===== src/rtl/gbt_hash_pkg.sv =====
// Shared types and FNV-1a helpers for the tile hash path.
// Used by the hash generator and its result queue.
package gbt_hash_pkg;

    localparam logic [31:0] FNV_OFFSET = 32'h811C9DC5;
    localparam logic [31:0] FNV_PRIME  = 32'h01000193;

    typedef struct packed {
        logic [31:0] hash;
        logic [8:0]  tile_index;
        logic        in_text;
        logic        len_err;
    } tile_hash_res_t;

    function automatic logic [31:0] fnv1a_step(
        input logic [31:0] acc,
        input logic [7:0]  b
    );
        logic [31:0] x;
        x = acc ^ {24'b0, b};
        return x * FNV_PRIME;
    endfunction

endpackage


===== src/rtl/tile_hash_fifo.sv =====
// First-word fall-through queue of tile hash results.
// Head entry is visible on rdata whenever valid is high.
module tile_hash_fifo
    import gbt_hash_pkg::*;
#(
    parameter int DEPTH = 4
) (
    input  logic           clk,
    input  logic           rst,
    input  logic           push,
    input  tile_hash_res_t wdata,
    input  logic           pop,
    output logic           valid,
    output logic           full,
    output tile_hash_res_t rdata
);

    localparam int AW = $clog2(DEPTH);

    tile_hash_res_t mem [DEPTH];
    logic [AW:0]    wr_ptr;
    logic [AW:0]    rd_ptr;
    logic           empty;
    logic           do_pop;
    logic           do_push;

    assign empty   = (wr_ptr == rd_ptr);
    assign full    = (wr_ptr[AW] != rd_ptr[AW]) &&
                     (wr_ptr[AW-1:0] == rd_ptr[AW-1:0]);
    assign valid   = !empty;
    assign rdata   = mem[rd_ptr[AW-1:0]];
    assign do_pop  = pop && !empty;
    assign do_push = push && (!full || do_pop);

    // Pointer and storage update; a full queue still accepts when popping.
    always_ff @(posedge clk) begin
        if (rst) begin
            wr_ptr <= '0;
            rd_ptr <= '0;
            for (int i = 0; i < DEPTH; i++) begin
                mem[i] <= '0;
            end
        end else begin
            if (do_push) begin
                mem[wr_ptr[AW-1:0]] <= wdata;
                wr_ptr <= wr_ptr + 1'b1;
            end
            if (do_pop) begin
                rd_ptr <= rd_ptr + 1'b1;
            end
        end
    end

endmodule


===== src/rtl/tile_hash_gen.sv =====
// Per-tile FNV-1a hash generator between the VRAM snooper and the
// text lookup stage; tags each hash and queues it for the consumer.
module tile_hash_gen
    import gbt_hash_pkg::*;
#(
    parameter int TILE_BYTES = 16,
    parameter int FIFO_DEPTH = 4
) (
    input  logic        clk,
    input  logic        rst,
    input  logic        in_valid,
    input  logic [7:0]  in_data,
    input  logic        in_last,
    input  logic [8:0]  in_tile_index,
    input  logic        cfg_enable,
    input  logic        cfg_text_only,
    input  logic [8:0]  cfg_text_tile_start,
    input  logic [8:0]  cfg_text_tile_end,
    output logic        res_valid,
    input  logic        res_ready,
    output logic [31:0] res_hash,
    output logic [8:0]  res_tile_index,
    output logic        res_in_text,
    output logic        res_len_err,
    output logic [15:0] drop_count,
    output logic        busy
);

    localparam int CW = $clog2(TILE_BYTES + 2);
    localparam logic [CW-1:0] CNT_MAX  = CW'(TILE_BYTES + 1);
    localparam logic [CW-1:0] CNT_TILE = CW'(TILE_BYTES);

    localparam logic [0:0] S_IDLE  = 1'b0;
    localparam logic [0:0] S_ACCUM = 1'b1;

    logic [0:0]     state_q;
    logic [31:0]    acc_q;
    logic [CW-1:0]  cnt_q;
    logic [8:0]     idx_q;
    logic           pend_q;
    tile_hash_res_t pend_res_q;

    logic           first;
    logic           take;
    logic           done;
    logic           keep;
    logic [31:0]    acc_nx;
    logic [CW-1:0]  cnt_nx;
    logic [8:0]     cur_idx;
    logic           cur_in_text;
    logic           cur_len_err;

    logic           fifo_full;
    logic           pop;
    tile_hash_res_t head;

    // Datapath for the byte presented this cycle.
    always_comb begin
        first = (state_q == S_IDLE) && in_valid && cfg_enable;
        take  = first ||
                ((state_q == S_ACCUM) && in_valid && cfg_enable);
        done  = take && in_last;
        acc_nx = fnv1a_step(first ? FNV_OFFSET : acc_q, in_data);
        if (first) begin
            cnt_nx = CW'(1);
        end else if (cnt_q == CNT_MAX) begin
            cnt_nx = cnt_q;
        end else begin
            cnt_nx = cnt_q + 1'b1;
        end
        cur_idx     = first ? in_tile_index : idx_q;
        cur_in_text = (cur_idx >= cfg_text_tile_start) &&
                      (cur_idx <= cfg_text_tile_end);
        cur_len_err = (cnt_nx != CNT_TILE);
        keep        = done && !(cfg_text_only && !cur_in_text);
    end

    // Tile FSM, accumulator and byte counter; disable aborts the tile.
    always_ff @(posedge clk) begin
        if (rst) begin
            state_q <= S_IDLE;
            acc_q   <= FNV_OFFSET;
            cnt_q   <= '0;
            idx_q   <= '0;
        end else begin
            if (!cfg_enable) begin
                state_q <= S_IDLE;
                acc_q   <= FNV_OFFSET;
                cnt_q   <= '0;
            end else if (take) begin
                if (first) begin
                    idx_q <= in_tile_index;
                end
                if (in_last) begin
                    state_q <= S_IDLE;
                    acc_q   <= FNV_OFFSET;
                    cnt_q   <= '0;
                end else begin
                    state_q <= S_ACCUM;
                    acc_q   <= acc_nx;
                    cnt_q   <= cnt_nx;
                end
            end
        end
    end

    // Completed-tile register; its content is pushed the next cycle.
    always_ff @(posedge clk) begin
        if (rst) begin
            pend_q     <= 1'b0;
            pend_res_q <= '0;
        end else begin
            pend_q <= keep;
            if (keep) begin
                pend_res_q.hash       <= acc_nx;
                pend_res_q.tile_index <= cur_idx;
                pend_res_q.in_text    <= cur_in_text;
                pend_res_q.len_err    <= cur_len_err;
            end
        end
    end

    // Count results lost to a full queue, saturating.
    always_ff @(posedge clk) begin
        if (rst) begin
            drop_count <= '0;
        end else if (pend_q && fifo_full && !pop &&
                     drop_count != 16'hFFFF) begin
            drop_count <= drop_count + 16'd1;
        end
    end

    assign pop = res_valid && res_ready;

    tile_hash_fifo #(
        .DEPTH (FIFO_DEPTH)
    ) u_fifo (
        .clk   (clk),
        .rst   (rst),
        .push  (pend_q),
        .wdata (pend_res_q),
        .pop   (pop),
        .valid (res_valid),
        .full  (fifo_full),
        .rdata (head)
    );

    assign res_hash       = head.hash;
    assign res_tile_index = head.tile_index;
    assign res_in_text    = head.in_text;
    assign res_len_err    = head.len_err;
    assign busy           = (state_q == S_ACCUM) || pend_q;

endmodule


===== config.mk =====
export PLATFORM = asap7
export DESIGN_NAME = tile_hash_gen
export DESIGN_NICKNAME = d
export VERILOG_FILES = /design/src/rtl/gbt_hash_pkg.sv /design/src/rtl/tile_hash_fifo.sv /design/src/rtl/tile_hash_gen.sv
export SDC_FILE = /design/constraint.sdc
export NUM_CORES = 1
export LEC_CHECK = 0
export BUFFER_PORTS_ARGS = -buffer_cell BUFx3_ASAP7_75t_R
export CAP_MARGIN = 20
export CORE_UTILIZATION = 51
export CORNER = BC
export DETAILED_ROUTE_END_ITERATION = 10
export PLACE_DENSITY = 0.82
export SETUP_SLACK_MARGIN = 50.0
export SKIP_LAST_GASP = 1
export SLEW_MARGIN = 20
export SYNTH_ARGS = -nofsm -noshare
export SYNTH_HDL_FRONTEND = slang
export SYNTH_HIERARCHICAL = 1
export SYNTH_MINIMUM_KEEP_SIZE = 0
export SYNTH_SLANG_ARGS = --single-unit

===== constraint.sdc =====
# times in ps, capacitances in fF
create_clock -name clk -period 1796 [get_ports clk]
set_input_delay 269.4 -clock clk [delete_from_list [all_inputs] [get_ports clk]]
set_output_delay 269.4 -clock clk [all_outputs]
set_load 0.5 [all_outputs]

==> results of run 1 <==
-- worst register-to-register path: cells and delay by family (launching register included) --
| family | cells | stage delay (ps) |
|---|---|---|
| DFF | 1 | 87 |
| AOI/OAI and AO/OA | 8 | 183 |
| and+or+nand+nor | 9 | 227 |
| adders and majority gates | 2 | 161 |
| xor gates and xnor gates | 3 | 78 |
| buffers and inverters | 2 | 74 |
-- sequential cells by signal, summed over array words and instances (netlist names), named ones only --
signal	cells
acc_q	32
pend_q	1
pend_res_q	43
drop_count	16
cnt_q	5
idx_q	9
u_fifo/rd_ptr	3
u_fifo/wr_ptr	3
u_fifo/mem	172
state_q	1
-- stage by stage --
step | utilization, % | total power, mW
2_1_floorplan | - | 1.52
3_5_place_dp | 51.9 | 1.61
4_1_cts | 52.9 | 1.77
5_1_grt | 52.9 | 1.83
3_3_place_gp | 51.8 | 1.60
6_report | 52.9 | 1.78
-- power by group through the flow --
stage	combinational (mW)	sequential, mW	clock, mW
5_1_grt	1.38	0.278	0.172
4_1_cts	1.33	0.278	0.165
2_1_floorplan	1.25	0.270	0
3_5_place_dp	1.33	0.286	0
6_report	1.33	0.278	0.166
3_3_place_gp	1.31	0.286	0
-- layout make-up --
cell class | count | area (um2)
Multi-Input combinational cell | 1773 | 192
Fill cell | 2854 | 275
Timing Repair Buffer | 119 | 11.0
Clock inverter | 5 | 0.773
Inverter | 270 | 11.8
Clock buffer | 20 | 4.99
Sequential cell | 287 | 83.7
Tap cell | 178 | 5.19
-- kinds of logic after synthesis --
kind of cell,synth area share [%]
compound gates,21.3
xor+xnor,9.33
fa+ha+maj,6.64
buf+inv,8.85
flops,27.7
simple gates,26.1
-- cells in the final DEF, fill, tap and decap left out, types with 5 or more instances in the layout --
master      n
AND2x2     97
AND3x1    214
AND4x1     17
AO211x2     6
AO21x1    291
AO21x2     18
AO221x1     8
AO22x1     17
AO31x2      7
AO32x1     49
AOI211x1    5
AOI21x1    18
AOI22x1     5
BUFx16f    13
BUFx3     113
DFFHQNx1  286
FAx1       68
INVx1     269
MAJx2      47
NAND2x1   140
NOR2x1    233
OA211x2    88
OA21x2     48
OA22x2      5
OAI21x1    18
OAI22x1    15
OR2x2      39
OR3x1      80
OR4x1      34
XNOR2x2    95
XOR2x1      5
XOR2x2     73
-- metal layers --
metal | global-route usage, % | up-vias
M5 | 1.73 | 0
M7 | 0 | -
M1 | - | 8207
M4 | 1.74 | 154
M2 | 25.7 | 12100
M6 | 0 | 0
M3 | 25.3 | 1729
-- worst paths after layout --
kind | start | to | slack [ps] | cells past startpoint
max | in_valid | pend_res_q[37]$_SDFFE_PP0P_ | 868 | 25
max reg2reg | state_q$_SDFFE_PP0P_ | pend_res_q[37]$_SDFFE_PP0P_ | 984 | 24
min | drop_count[15]$_SDFFE_PP0P_ | drop_count[15]$_SDFFE_PP0P_ | 40 | 1
min reg2reg | drop_count[15]$_SDFFE_PP0P_ | drop_count[15]$_SDFFE_PP0P_ | 40 | 1
==> results.txt, run 1 <==
- Outcome: finished clean
- Worst max-slew margin expressed relative to the limit: 16.1%
* Largest cells by area after synthesis: DFFHQNx1 28%, AO21x1 8.4%, NOR2x1 6.7%, AND3x1 6.2%, XNOR2x2 5.0%
- The congestion estimate from routability-driven global placement came to 0.613.
- For this block, the routed nets add up to 6.78 mm of wire.
* Cell Int Power: 1.02 mW
* Net switching power: 0.762 mW
- Worst-margin pin slew: 269 ps
- Combinational power share: 75.1%
- Measured along the x axis, the die boundary spans 26.3 um.
- Timing would allow up to 1080 MHz.
- In the post-synthesis netlist, the cell with the most instances is AO21x1.
* Area of the core: 584 um2
* Summed negative setup slack over all endpoints: 0 ps
- Post-route fraction of the period consumed by the critical path: 51.6%
- Switching part of the total power: 42.9%
- Clock tree synthesis found a total of 287 sinks.
- Detail Route M4 WL: 732 um
- Cell count after placement: 2626
- Area of the mapped netlist: 302 um2
- Number of buffers and inverters on the critical path: 3
- Max-cap violations in this run came to 0.
- Synthesis handed over a netlist of 2515 instances.
- The first global-routing pass estimated 10.4 mm of wire.
- Via density per instance: 8.37
- In this run, the clock network consumes 9.3% of the power.
- Clock latency on the worst-skew pair: 68 ps
- Count of endpoints failing setup in the final report: 0
- In this design, the stage delay of the slowest critical-path cell is 92 ps.
- Worst setup EP type: flop
- Synthesis-to-layout area growth: 2.34%
* Mean routed wirelength per cell: 2.56 um
- Number of gates given a new drive strength after cts: 0
* Arrival time at the worst endpoint: 988 ps
* Fraction of layout cells with a size suffix above 1: 27.8%
- Dpl cell area: 303 um2
- From bottom edge to top edge, the die measures 26.3 um.
* Synth top cells by count: 291 x AO21x1, 287 x DFFHQNx1, 269 x INVx1
- Minimum hold slack: 39.9 ps
* Post-cts hold buffer count: 0
- Type of the worst setup path: in2reg
- In the final design database the tool counted 2576 nets.
- Clock Pin Slew Worst Setup and Hold Paths: 14 ps
- Buffers added on ports: 102
- Detail Route M3 WL: 3.56 mm
* Class of the most critical hold timing path: reg2reg
- IO Pins: 103
- Initial DRT Pass Iterations: 4
- IR analysis of the VDD net gives a maximum drop of 0.00564 V.
- TritonCTS buffer count: 15
* Share of async-settable or async-resettable flops after synthesis: 0%
- The number of global-route vias before repair was 19861.
- Sequential power share: 15.6%
- Clock tree root buffer cell: BUFx8
* Standby leakage power: 220 nW
* Unrepaired setup endpoints after global routing: false
- The detail route stage leaves a number of antenna-violating nets equal to 0.
- Slowest cell on crit path: FAx1
- Final hold viol count: 0
- Fin area: 309 um2
* Part of the Yosys area used for sequential elements: 27.7%
- Count of cell types in the netlist: 55
* Max clock buf depth: 3
* Drc violations: 0
* TritonCTS clock tree: built
- Post-synth net total: 2625
- The routed design could run at a clock period as short as 928 ps.
* Sort of element at the start of the critical path: input port
- The floorplan step defined a die boundary enclosing 693 um2.
- Crit path max fanout: 67
* H-tree level count: 1
- Count of buffers added by post-CTS timing repair for setup: 0
- Among cell families on the critical path, the largest total delay comes from simple AND/OR/NAND/NOR gates.
- Top metal layer carrying routed signals: M5
- The final count of pins violating max slew was 0.
- Worst-case setup margin in the final layout: 868 ps
- The average instance in the mapped netlist occupies 0.120 um2.
- In the final routing, the length of wire on M2 measures 2.35 mm.
- The most used flip-flop cell after synthesis is DFFHQNx1.
- Flop and latch count out of synthesis: 287
- For this design the ratio of total power to cell area is 5750 mW/mm2.
- Initial Util: 51.7%
- Yosys printed 33 warnings.
- After floorplanning, the core was divided into 89 placement rows.
* Fraction of post-synthesis cell area in the top cell type by area: 27.7%
- Worst setup slack before clock tree synthesis: 797 ps
- The number of antenna diodes in the final layout is 0.
- Detailed routing inserted a total of 22190 vias.
- The HPWL after detailed placement is 4.71 mm.
- For the worst setup path, the data required time is 1856 ps.
* Clock tree skew after final layout: 8.01 ps
* Biggest area consumer among synthesized cells: DFFHQNx1
- Overall Global Routing Usage: 11.4%
- Total congestion overflow after global routing: 0
* Largest net degree at the start of global routing: 175
- The first routing iteration left 615 violations.
* Filler-free cell count of the finished design: 2652
Power figures use the tool's default switching activity.
==> run 2: changes to the inputs <==
--- a/config.mk
+++ b/config.mk
@@ -5,6 +5,7 @@
 export SDC_FILE = /design/constraint.sdc
 export NUM_CORES = 1
 export LEC_CHECK = 0
+export ABC_AREA = 1
 export BUFFER_PORTS_ARGS = -buffer_cell BUFx3_ASAP7_75t_R
 export CAP_MARGIN = 20
 export CORE_UTILIZATION = 51
==> constraint.sdc (replaced) <==
# times in ps, capacitances in fF
create_clock -name clk -period 920 [get_ports clk]
set_input_delay 138 -clock clk [delete_from_list [all_inputs] [get_ports clk]]
set_output_delay 138 -clock clk [all_outputs]
set_load 0.5 [all_outputs]
==> results.txt, run 2 <==
- The share of synthesized flip-flops with an asynchronous set or reset was 0% (unchanged).
- The number of vias per cell after detailed routing is 7.44 (was 8.37).
- The total routing usage reported by global routing is 10.6% (was 11.4%).
* Commonest cells after routing, fill and taps aside: 474 x NAND2x1, 435 x INVx1, 286 x DFFHQNx1 (was 291 x AO21x1, 286 x DFFHQNx1, 269 x INVx1)
- The post-layout instance area came to 334 um2 (was 309 um2).
- The area overhead of the layout relative to synthesis was 3.72% (was 2.34%).
- The post-synthesis compound-gate area fraction is 17.4% (was 21.3%).
- The number of instances resized during post-cts repair came to 0 (unchanged).
- The worst path uses 75.7% of the clock period.
- Part of the Yosys area used for sequential elements: 26.0% (was 27.7%)
- The clock transition at the register clock pins on the worst setup and hold paths after CTS came to 14 ps (about the same).
- Dominant cell by count in the synthesized netlist: NAND2x1 (was AO21x1)
* Sort of element at the start of the critical path: input port (unchanged)
- The final design utilization is 53.6% (was 52.9%).
- The register with the most flip-flops was u_fifo/mem (unchanged).
- Maximum ir drop on the vdd rail: 0.00892 V (was 0.00564 V)
- The top flip-flop cell by instance count after synthesis was DFFHQNx1 (unchanged).
- Multi-input combinational cell area: 205 um2 (was 192 um2)
- Area of the mapped netlist: 322 um2 (was 302 um2)
- The routed wirelength normalized by instance count is 2.27 um (was 2.56 um).
- Final hold viol count: 0 (unchanged)
- Class of the most critical hold timing path: reg2reg (unchanged)
- The count of filler cells inserted in the layout was 2926 (was 2854).
- Number of nets in the finished design: 2814 (was 2576)
- Total count of max-transition violations in the final report: 0 (unchanged)
- Register area: 83.7 um2 (about the same)
- The number of buffers on the longest clock path was 3 (unchanged).
- Average cell area after synthesis: 0.118 um2 (was 0.120 um2)
* Synth top cells by count: 474 x NAND2x1, 437 x INVx1, 287 x DFFHQNx1 (was 291 x AO21x1, 287 x DFFHQNx1, 269 x INVx1)
* Top flop regs: u_fifo/mem (172), pend_res_q (43), acc_q (32) (unchanged)
* FMAX: 1440 MHz
- The number of global-route vias before repair is 20230 (was 19861).
* Clock tree root buffer cell: BUFx8 (unchanged)
- Initial Util: 51.7% (about the same)
- The number of top-level pins was 103 (unchanged).
- The number of distinct standard cells referenced by the synthesized netlist is 45 (was 55).
- The H-tree level count came to 1 (unchanged).
- Fraction of post-synthesis cell area in the top cell type by area: 26.0% (was 27.7%)
- The post-synthesis net count is 2833 (was 2625).
- Cell Int Power: 1.91 mW (was 1.02 mW)
* Die height: 27.1 um (was 26.3 um)
- Gate count after technology mapping: 2723 (was 2515)
- Worst EP required: 969 ps (was 1856 ps)
* Overall routed net length: 6.59 mm (was 6.78 mm)
- The share of total power consumed by net switching is 47.9% (was 42.9%).
* Type of the worst setup path: in2reg (unchanged)
- Largest cells by area after synthesis: DFFHQNx1 26%, NAND2x1 13%, NAND3x1 9.4%, XOR2x2 7.3%, AO21x1 6.9% (was DFFHQNx1 28%, AO21x1 8.4%, NOR2x1 6.7%, AND3x1 6.2%, XNOR2x2 5.0%).
- Max cap viols: 0 (unchanged)
- Placed wire-length estimate: 4.85 mm (was 4.71 mm)
* Area share of xor/xnor cells in the synthesized design: 9.25% (was 9.33%)
- Unrepaired setup endpoints after global routing: false (unchanged).
* Number of buffers and inverters on the critical path: 2 (was 3)
- Slowest cell delay on critical path: 80 ps (was 92 ps)
- Area of the core: 622 um2 (was 584 um2)
* Power density relative to cell area: 11000 mW/mm2 (was 5750 mW/mm2)
* Net switching power: 1.75 mW (was 0.762 mW)
* Worst-margin pin slew: 274 ps (was 269 ps)
* Final antenna-violating net count: 0 (unchanged)
- Post-cts hold buffer count: 0 (unchanged)
- Filler-free cell count of the finished design: 2898 (was 2652)
- The clock period could shrink to 697 ps.
* Cell family with the largest share of critical-path delay: adder cells (was simple AND/OR/NAND/NOR gates)
- The total of warnings raised by yosys came to 33 (unchanged).
- The number of buffers inserted during clock tree synthesis is 16 (was 15).
- Sequential power share: 14.0% (was 15.6%)
- The aggregate negative setup slack came to 0 ps (unchanged).
- The overall die width was 27.1 um (was 26.3 um).
- Combinational family with the most area after synthesis: simple AND/OR/NAND/NOR gates (unchanged)
- The total vias in the final route was 21574 (was 22190).
- Worst max-slew margin expressed relative to the limit: 14.2% (was 16.1%)
* Crit path max fanout: 14 (was 67)
- DRC violation total after the first TritonRoute iteration: 380 (was 615)
- Walking the worst path, the cells encountered are BUFx3 -> NAND2x2 -> NOR2x1 -> BUFx3 -> NOR2x1 -> XOR2x2 -> FAx1 -> XNOR2x2 -> XOR2x2 -> FAx1 -> FAx1 -> XOR2x2 -> AND2x2 -> AND2x2 -> AND2x2 -> OR3x1 -> AO21x1 -> AOI21x1 -> OAI21x1 -> AOI21x1.
* First-pass GRT wire length: 10.3 mm (was 10.4 mm)
- The most frequent standard cell in the layout excluding fill and tap cells is NAND2x1 (was AO21x1).
- Count of endpoints failing setup in the final report: 0 (unchanged)
- Dpl cell area: 326 um2 (was 303 um2)
* Worst setup EP type: flop (unchanged)
- Buffers added on ports: 102 (unchanged)
- TritonCTS clock tree: built (unchanged)
* Arrival time at the worst endpoint: 746 ps (was 988 ps)
- Minimum hold slack: 41.7 ps (was 39.9 ps)
- The simple-gate area share of the yosys netlist came to 32.5% (was 26.1%).
* Slowest cell on crit path: FAx1 (unchanged)
- Clock latency on the worst-skew pair: 68 ps (about the same)
* Initial DRT Pass Iterations: 6 (was 4)
- Biggest area consumer among synthesized cells: DFFHQNx1 (unchanged)
- The residual overflow from global routing was 0 (unchanged).
* Clock tree skew after final layout: 8.19 ps (was 8.01 ps)
- The largest net degree at the start of global routing is 87 (was 175).
- The share of cells above drive strength 1 is 20.4% (was 27.8%).
- The number of clock sinks was 287 (unchanged).
* Cell count after placement: 2866 (was 2626)
* Count of buffers added by post-CTS timing repair for setup: 0 (unchanged)
* Outcome: finished clean (unchanged)
- The reported leakage power was 228 nW (was 220 nW).
- Routability congestion estimate: 0.622 (was 0.613)
- Flop and latch count out of synthesis: 287 (unchanged)
* Clock network fraction of total power: 10.2% (was 9.3%)
* Adder-cell area share of the yosys netlist: 4.52% (was 6.64%)
* Standard-cell rows: 92 (was 89)
- The diode insertion count for antenna repair was 0 (unchanged).
- Combinational power share: 75.8% (was 75.1%)
- The total DRC errors in the routed layout was 0 (unchanged).
- Flip-flop count of the largest register, all copies and words added: 172 (unchanged)
- DIE AREA: 735 um2 (was 693 um2)
==> run 2: cell types whose count changed in the layout (fill, tap and decap cells not counted), sizes merged, moves of 68 or more <==
cell,previous run,this run
OR3,86,2
NAND2,140,478
NAND3,4,190
INV,274,444
OA211,88,7
AOI21,18,107
AND3,216,57
NOR2,234,155
OAI21,18,86
XOR2,78,150
==> run 2: path summary, 6_finish.rpt <==
kind | from | end | slack (ps) | cells past startpoint
min reg2reg | drop_count[10]$_SDFFE_PP0P_ | drop_count[10]$_SDFFE_PP0P_ | 42 | 1
max | cfg_enable | acc_q[30]$_SDFFE_PP0P_ | 223 | 20
max reg2reg | state_q$_SDFFE_PP0P_ | acc_q[30]$_SDFFE_PP0P_ | 241 | 19
min | drop_count[10]$_SDFFE_PP0P_ | drop_count[10]$_SDFFE_PP0P_ | 42 | 1
==> run 2: power by group through the flow <==
| stage | logic (mW) | clock network (mW) | registers [mW] |
|---|---|---|---|
| 6_report | 2.77 | 0.372 | 0.514 |
| 5_1_grt | 2.87 | 0.385 | 0.514 |
| 4_1_cts | 2.76 | 0.372 | 0.514 |
| 3_5_place_dp | 2.76 | 0 | 0.530 |
| 3_3_place_gp | 2.73 | 0 | 0.530 |
| 2_1_floorplan | 2.53 | 0 | 0.526 |
==> run 2: worst reg2reg max path: stages, from the launching register on <==
cell and delay [ps]:
DFFHQNx1 70, INVx5 25, NOR2x1 47, BUFx3 42
NOR2x1 28, XOR2x2 36, FAx1 49, XNOR2x2 35
XOR2x2 28, FAx1 52, FAx1 80, XOR2x2 40
AND2x2 19, AND2x2 17, AND2x2 15, OR3x1 23
AO21x1 20, AOI21x1 13, OAI21x1 10, AOI21x1 12
==> run 2: cell type report <==
| class | instances | area share [%] |
|---|---|---|
| clock buffers | 25 | 1.96 |
| well taps | 184 | 1.61 |
| multi-input cells | 1826 | 61.4 |
| repair buffers | 132 | 3.99 |
| clock inverters | 3 | 0.0874 |
| flip-flops and latches | 287 | 25.1 |
| inverters | 441 | 5.83 |
==> run 2: per-stage QoR <==
step / power, mW / setup slack [ps]
global route: 3.77 / 214
floorplan: 3.05 / 196
finish: 3.66 / 223
CTS: 3.65 / 238
detailed placement: 3.29 / 180
global placement: 3.26 / 192
==> run 2: cells by family (layout without fill, tap and decap cells) <==
kind of cell / Yosys count / count (layout)
AND/OR/NAND/NOR: 1025 / 1025
buffers and inverters: 610 / 601
AO/OA/AOI/OAI: 543 / 543
flip-flops: 287 / 287
XOR/XNOR: 185 / 185
adder cells (fa/ha/maj): 73 / 73
==> run 2: layer usage <==
layer | track usage (%) | vias to the layer above | routed length (um)
M1 | - | 8251 | -
M2 | 23.9 | 11890 | 2330
M3 | 23.8 | 1287 | 3500
M4 | 1.56 | 144 | 636
M5 | 1.40 | 2 | 122
M6 | 0 | 0 | 1
M7 | 0 | - | 0
==> run 3: changes to the inputs <==
--- a/config.mk
+++ b/config.mk
@@ -5,7 +5,7 @@
 export SDC_FILE = /design/constraint.sdc
 export NUM_CORES = 1
 export LEC_CHECK = 0
-export ABC_AREA = 1
+export ABC_AREA = 0
 export BUFFER_PORTS_ARGS = -buffer_cell BUFx3_ASAP7_75t_R
 export CAP_MARGIN = 20
 export CORE_UTILIZATION = 51
==> constraint.sdc (replaced) <==
# times in ps, capacitances in fF
create_clock -name clk -period 670 [get_ports clk]
set_input_delay 100.5 -clock clk [delete_from_list [all_inputs] [get_ports clk]]
set_output_delay 100.5 -clock clk [all_outputs]
set_load 0.5 [all_outputs]
==> results.txt, run 3 (synthesized netlist as in run 1, its figures left out) <==
- Worst-margin pin slew: 290 ps (was 274 ps)
- The register with the most flip-flops is u_fifo/mem (unchanged).
- The count of input and output buffers was 102 (unchanged).
- Commonest cells after routing, fill and taps aside: 291 x AO21x1, 285 x DFFHQNx1, 267 x INVx1 (was 474 x NAND2x1, 435 x INVx1, 286 x DFFHQNx1)
- Clock latency on the worst-skew pair: 65 ps (was 68 ps)
* Arrival time at the worst endpoint: 666 ps (was 746 ps)
* Maximum ir drop on the vdd rail: 0.0140 V (was 0.00892 V)
- Ordered list of cells on the worst path: NAND3x2 -> BUFx6f -> BUFx12f -> AND4x1 -> FAx1 -> NOR2x1 -> FAx1 -> INVx1 -> FAx1 -> INVx1 -> FAx1 -> BUFx3 -> XOR2x2 -> AND2x2 -> AND3x1 -> INVx1 -> OR3x1 -> OA21x2 -> INVx1 -> OR4x1 -> AND3x1 -> OA21x2 (was BUFx3 -> NAND2x2 -> NOR2x1 -> BUFx3 -> NOR2x1 -> XOR2x2 -> FAx1 -> XNOR2x2 -> XOR2x2 -> FAx1 -> FAx1 -> XOR2x2 -> AND2x2 -> AND2x2 -> AND2x2 -> OR3x1 -> AO21x1 -> AOI21x1 -> OAI21x1 -> AOI21x1)
- The post-route clock skew was 6.62 ps (was 8.19 ps).
- Synthesis-to-layout area growth: 4.50% (was 3.72%)
- Dpl cell area: 308 um2 (was 326 um2)
- The slowest stage cell on the critical path is DFFHQNx2 (was FAx1).
- Placed wire-length estimate: 4.73 mm (was 4.85 mm)
- The height of the die is 26.3 um (was 27.1 um).
- The required time reported for the critical path endpoint was 724 ps (was 969 ps).
* Unrepaired setup endpoints after global routing: false (unchanged)
- The post-layout instance area was 316 um2 (was 334 um2).
- Final Total Pwr: 5.00 mW (was 3.66 mW)
- The classification of the worst setup path is reg2reg (was in2reg).
- Largest net degree at the start of global routing: 86 (was 87)
- Worst setup EP type: flop (unchanged)
* Outcome: finished clean (unchanged)
- Number of sinks handled by clock tree synthesis: 287 (unchanged)
- Minimum hold slack: 41.3 ps (was 41.7 ps)
- IO Pins: 103 (unchanged)
* Number of nets in the finished design: 2638 (was 2814)
- The routed wirelength normalized by instance count is 2.46 um (was 2.27 um).
- H-tree level count: 1 (unchanged)
- The clock root buffer is BUFx8 (unchanged).
- The total routing usage reported by global routing was 11.1% (was 10.6%).
- The cell total after placement was 2674 (was 2866).
- The number of search-and-repair iterations in the first detailed-routing pass was 4 (was 6).
- Power density relative to cell area: 15900 mW/mm2 (was 11000 mW/mm2)
- The number of setup violations in the final report came to 0 (unchanged).
- In the finished design, the share of the clock period the worst path needs comes to 91.4%.
- Filler-free cell count of the finished design: 2713 (was 2898)
* Fraction of layout cells with a size suffix above 1: 29.7% (was 20.4%)
* Slowest cell delay on critical path: 57 ps (was 80 ps)
* First-pass GRT wire length: 10.3 mm (about the same)
* Drc violations: 0 (unchanged)
- The initial core utilization came to 51.7% (about the same).
* TritonCTS buffer count: 15 (was 16)
* Worst max-slew margin expressed relative to the limit: 9.28% (was 14.2%)
- The final weighted congestion of routability-driven global placement was 0.646 (was 0.622).
- The total vias in the final route came to 22460 (was 21574).
- Top flop regs: u_fifo/mem (172), pend_res_q (43), acc_q (32) (unchanged)
- The violation count after the first detailed-route iteration came to 527 (was 380).
* Max cap viols: 0 (unchanged)
* Total congestion overflow after global routing: 0 (unchanged)
- The total of hold buffers inserted after clock tree synthesis came to 0 (unchanged).
- The number of vias per cell after detailed routing is 8.28 (was 7.44).
* Crit path max fanout: 40 (was 14)
* Number of fillers in the final layout: 2779 (was 2926)
- Area of the core: 584 um2 (was 622 um2)
* TritonCTS clock tree: built (unchanged)
* Max clock buf depth: 3 (unchanged)
* Clock Pin Slew Worst Setup and Hold Paths: 15 ps (was 14 ps)
- The site row count came to 89 (was 92).
* Total count of max-transition violations in the final report: 0 (unchanged)
- The kind of launch point of the worst setup path is a flop (was input port).
* Final antenna-violating net count: 0 (unchanged)
- The aggregate negative setup slack was 0 ps (unchanged).
- For this run, the top clock speed supported by timing is 1630 MHz.
- The number of global-route vias before repair was 20093 (was 20230).
- The hold violation count in the final report is 0 (unchanged).
* Final critical path time including I/O delays and setup: 612 ps
- Die W: 26.3 um (was 27.1 um)
* Commonest non-fill, non-tap cell in the layout: AO21x1 (was NAND2x1)
- The reported leakage power was 229 nW (was 228 nW).
* DIE AREA: 693 um2 (was 735 um2)
- Flip-flop count of the largest register, all copies and words added: 172 (unchanged)
- Ant. Diodes: 0 (unchanged)
- Class of the most critical hold timing path: reg2reg (unchanged)
- The total wire length after detailed routing came to 6.67 mm (was 6.59 mm).
==> run 3: cell count changes in the layout (fill, tap and decap cells not counted), sizes merged, moves of 54 or more <==
cell,previous run,this run
AND3,57,216
OR3,2,86
NOR2,155,234
AO21,255,309
INV,444,270
OA211,7,88
NAND2,478,140
OAI21,86,18
XOR2,150,78
AOI21,107,18
XNOR2,35,97
NAND3,190,4
==> run 3: path summary, 6_finish.rpt <==
| path | end | depth (start not counted) | start | slack, ps |
|---|---|---|---|---|
| setup / recovery | pend_res_q[42]$_SDFFE_PP0P_ | 22 | state_q$_SDFFE_PP0P_ | 58 |
| setup reg to reg | pend_res_q[42]$_SDFFE_PP0P_ | 22 | state_q$_SDFFE_PP0P_ | 58 |
| hold reg to reg | drop_count[15]$_SDFFE_PP0P_ | 1 | drop_count[15]$_SDFFE_PP0P_ | 41 |
| hold / removal | drop_count[15]$_SDFFE_PP0P_ | 1 | drop_count[15]$_SDFFE_PP0P_ | 41 |
==> run 3: through the flow <==
step,util (%),setup WS (ps)
after floorplan,-,14.2
after global placement,52.6,-3.23
after detailed placement,52.7,-15.6
after CTS,53.7,50.9
after global routing,54.0,46.4
final,54.0,57.6
==> run 3: final cells by class <==
type                       count  area [um2]  share of cell area, %
inverter                     270        11.9                   3.76
tap                          178        5.19                   1.64
timing repair buffer         181        17.1                   5.43
clock buffer                  24        5.80                   1.84
sequential                   287        83.7                   26.5
multi-input combinational   1773         192                   60.8
==> run 3: layer usage <==
| layer | wire length [um] | track usage (%) |
|---|---|---|
| M3 | 3410 | 23.7 |
| M5 | 170 | 2.07 |
| M6 | 0 | 0 |
| M7 | 1 | 0.0241 |
| M4 | 810 | 1.93 |
| M2 | 2280 | 25.8 |
==> run 3: power breakdown <==
group	internal (mW)	leakage, nW	switching [mW]
Clock	0.238	5.63	0.219
Combinational	1.97	176	1.84
Sequential	0.688	46.9	0.0474
Total	2.90	229	2.11
==> run 3: worst max-delay path: cells and delay by family, from the launching register on <==
family | cells | cell delay [ps]
XOR/XNOR | 1 | 26
adder cells (fa/ha/maj) | 4 | 169
flip-flops | 1 | 57
buffers and inverters | 7 | 118
AO/OA/AOI/OAI | 2 | 31
AND/OR/NAND/NOR | 8 | 167
==> run 3: what timing repair did <==
action / in CTS / in global routing
pin swaps: 1 / 9
setup buffers: 0 / 13
setup endpoints to repair: 2 / 17
gates resized for setup: 2 / 5
gates cloned: 0 / 0
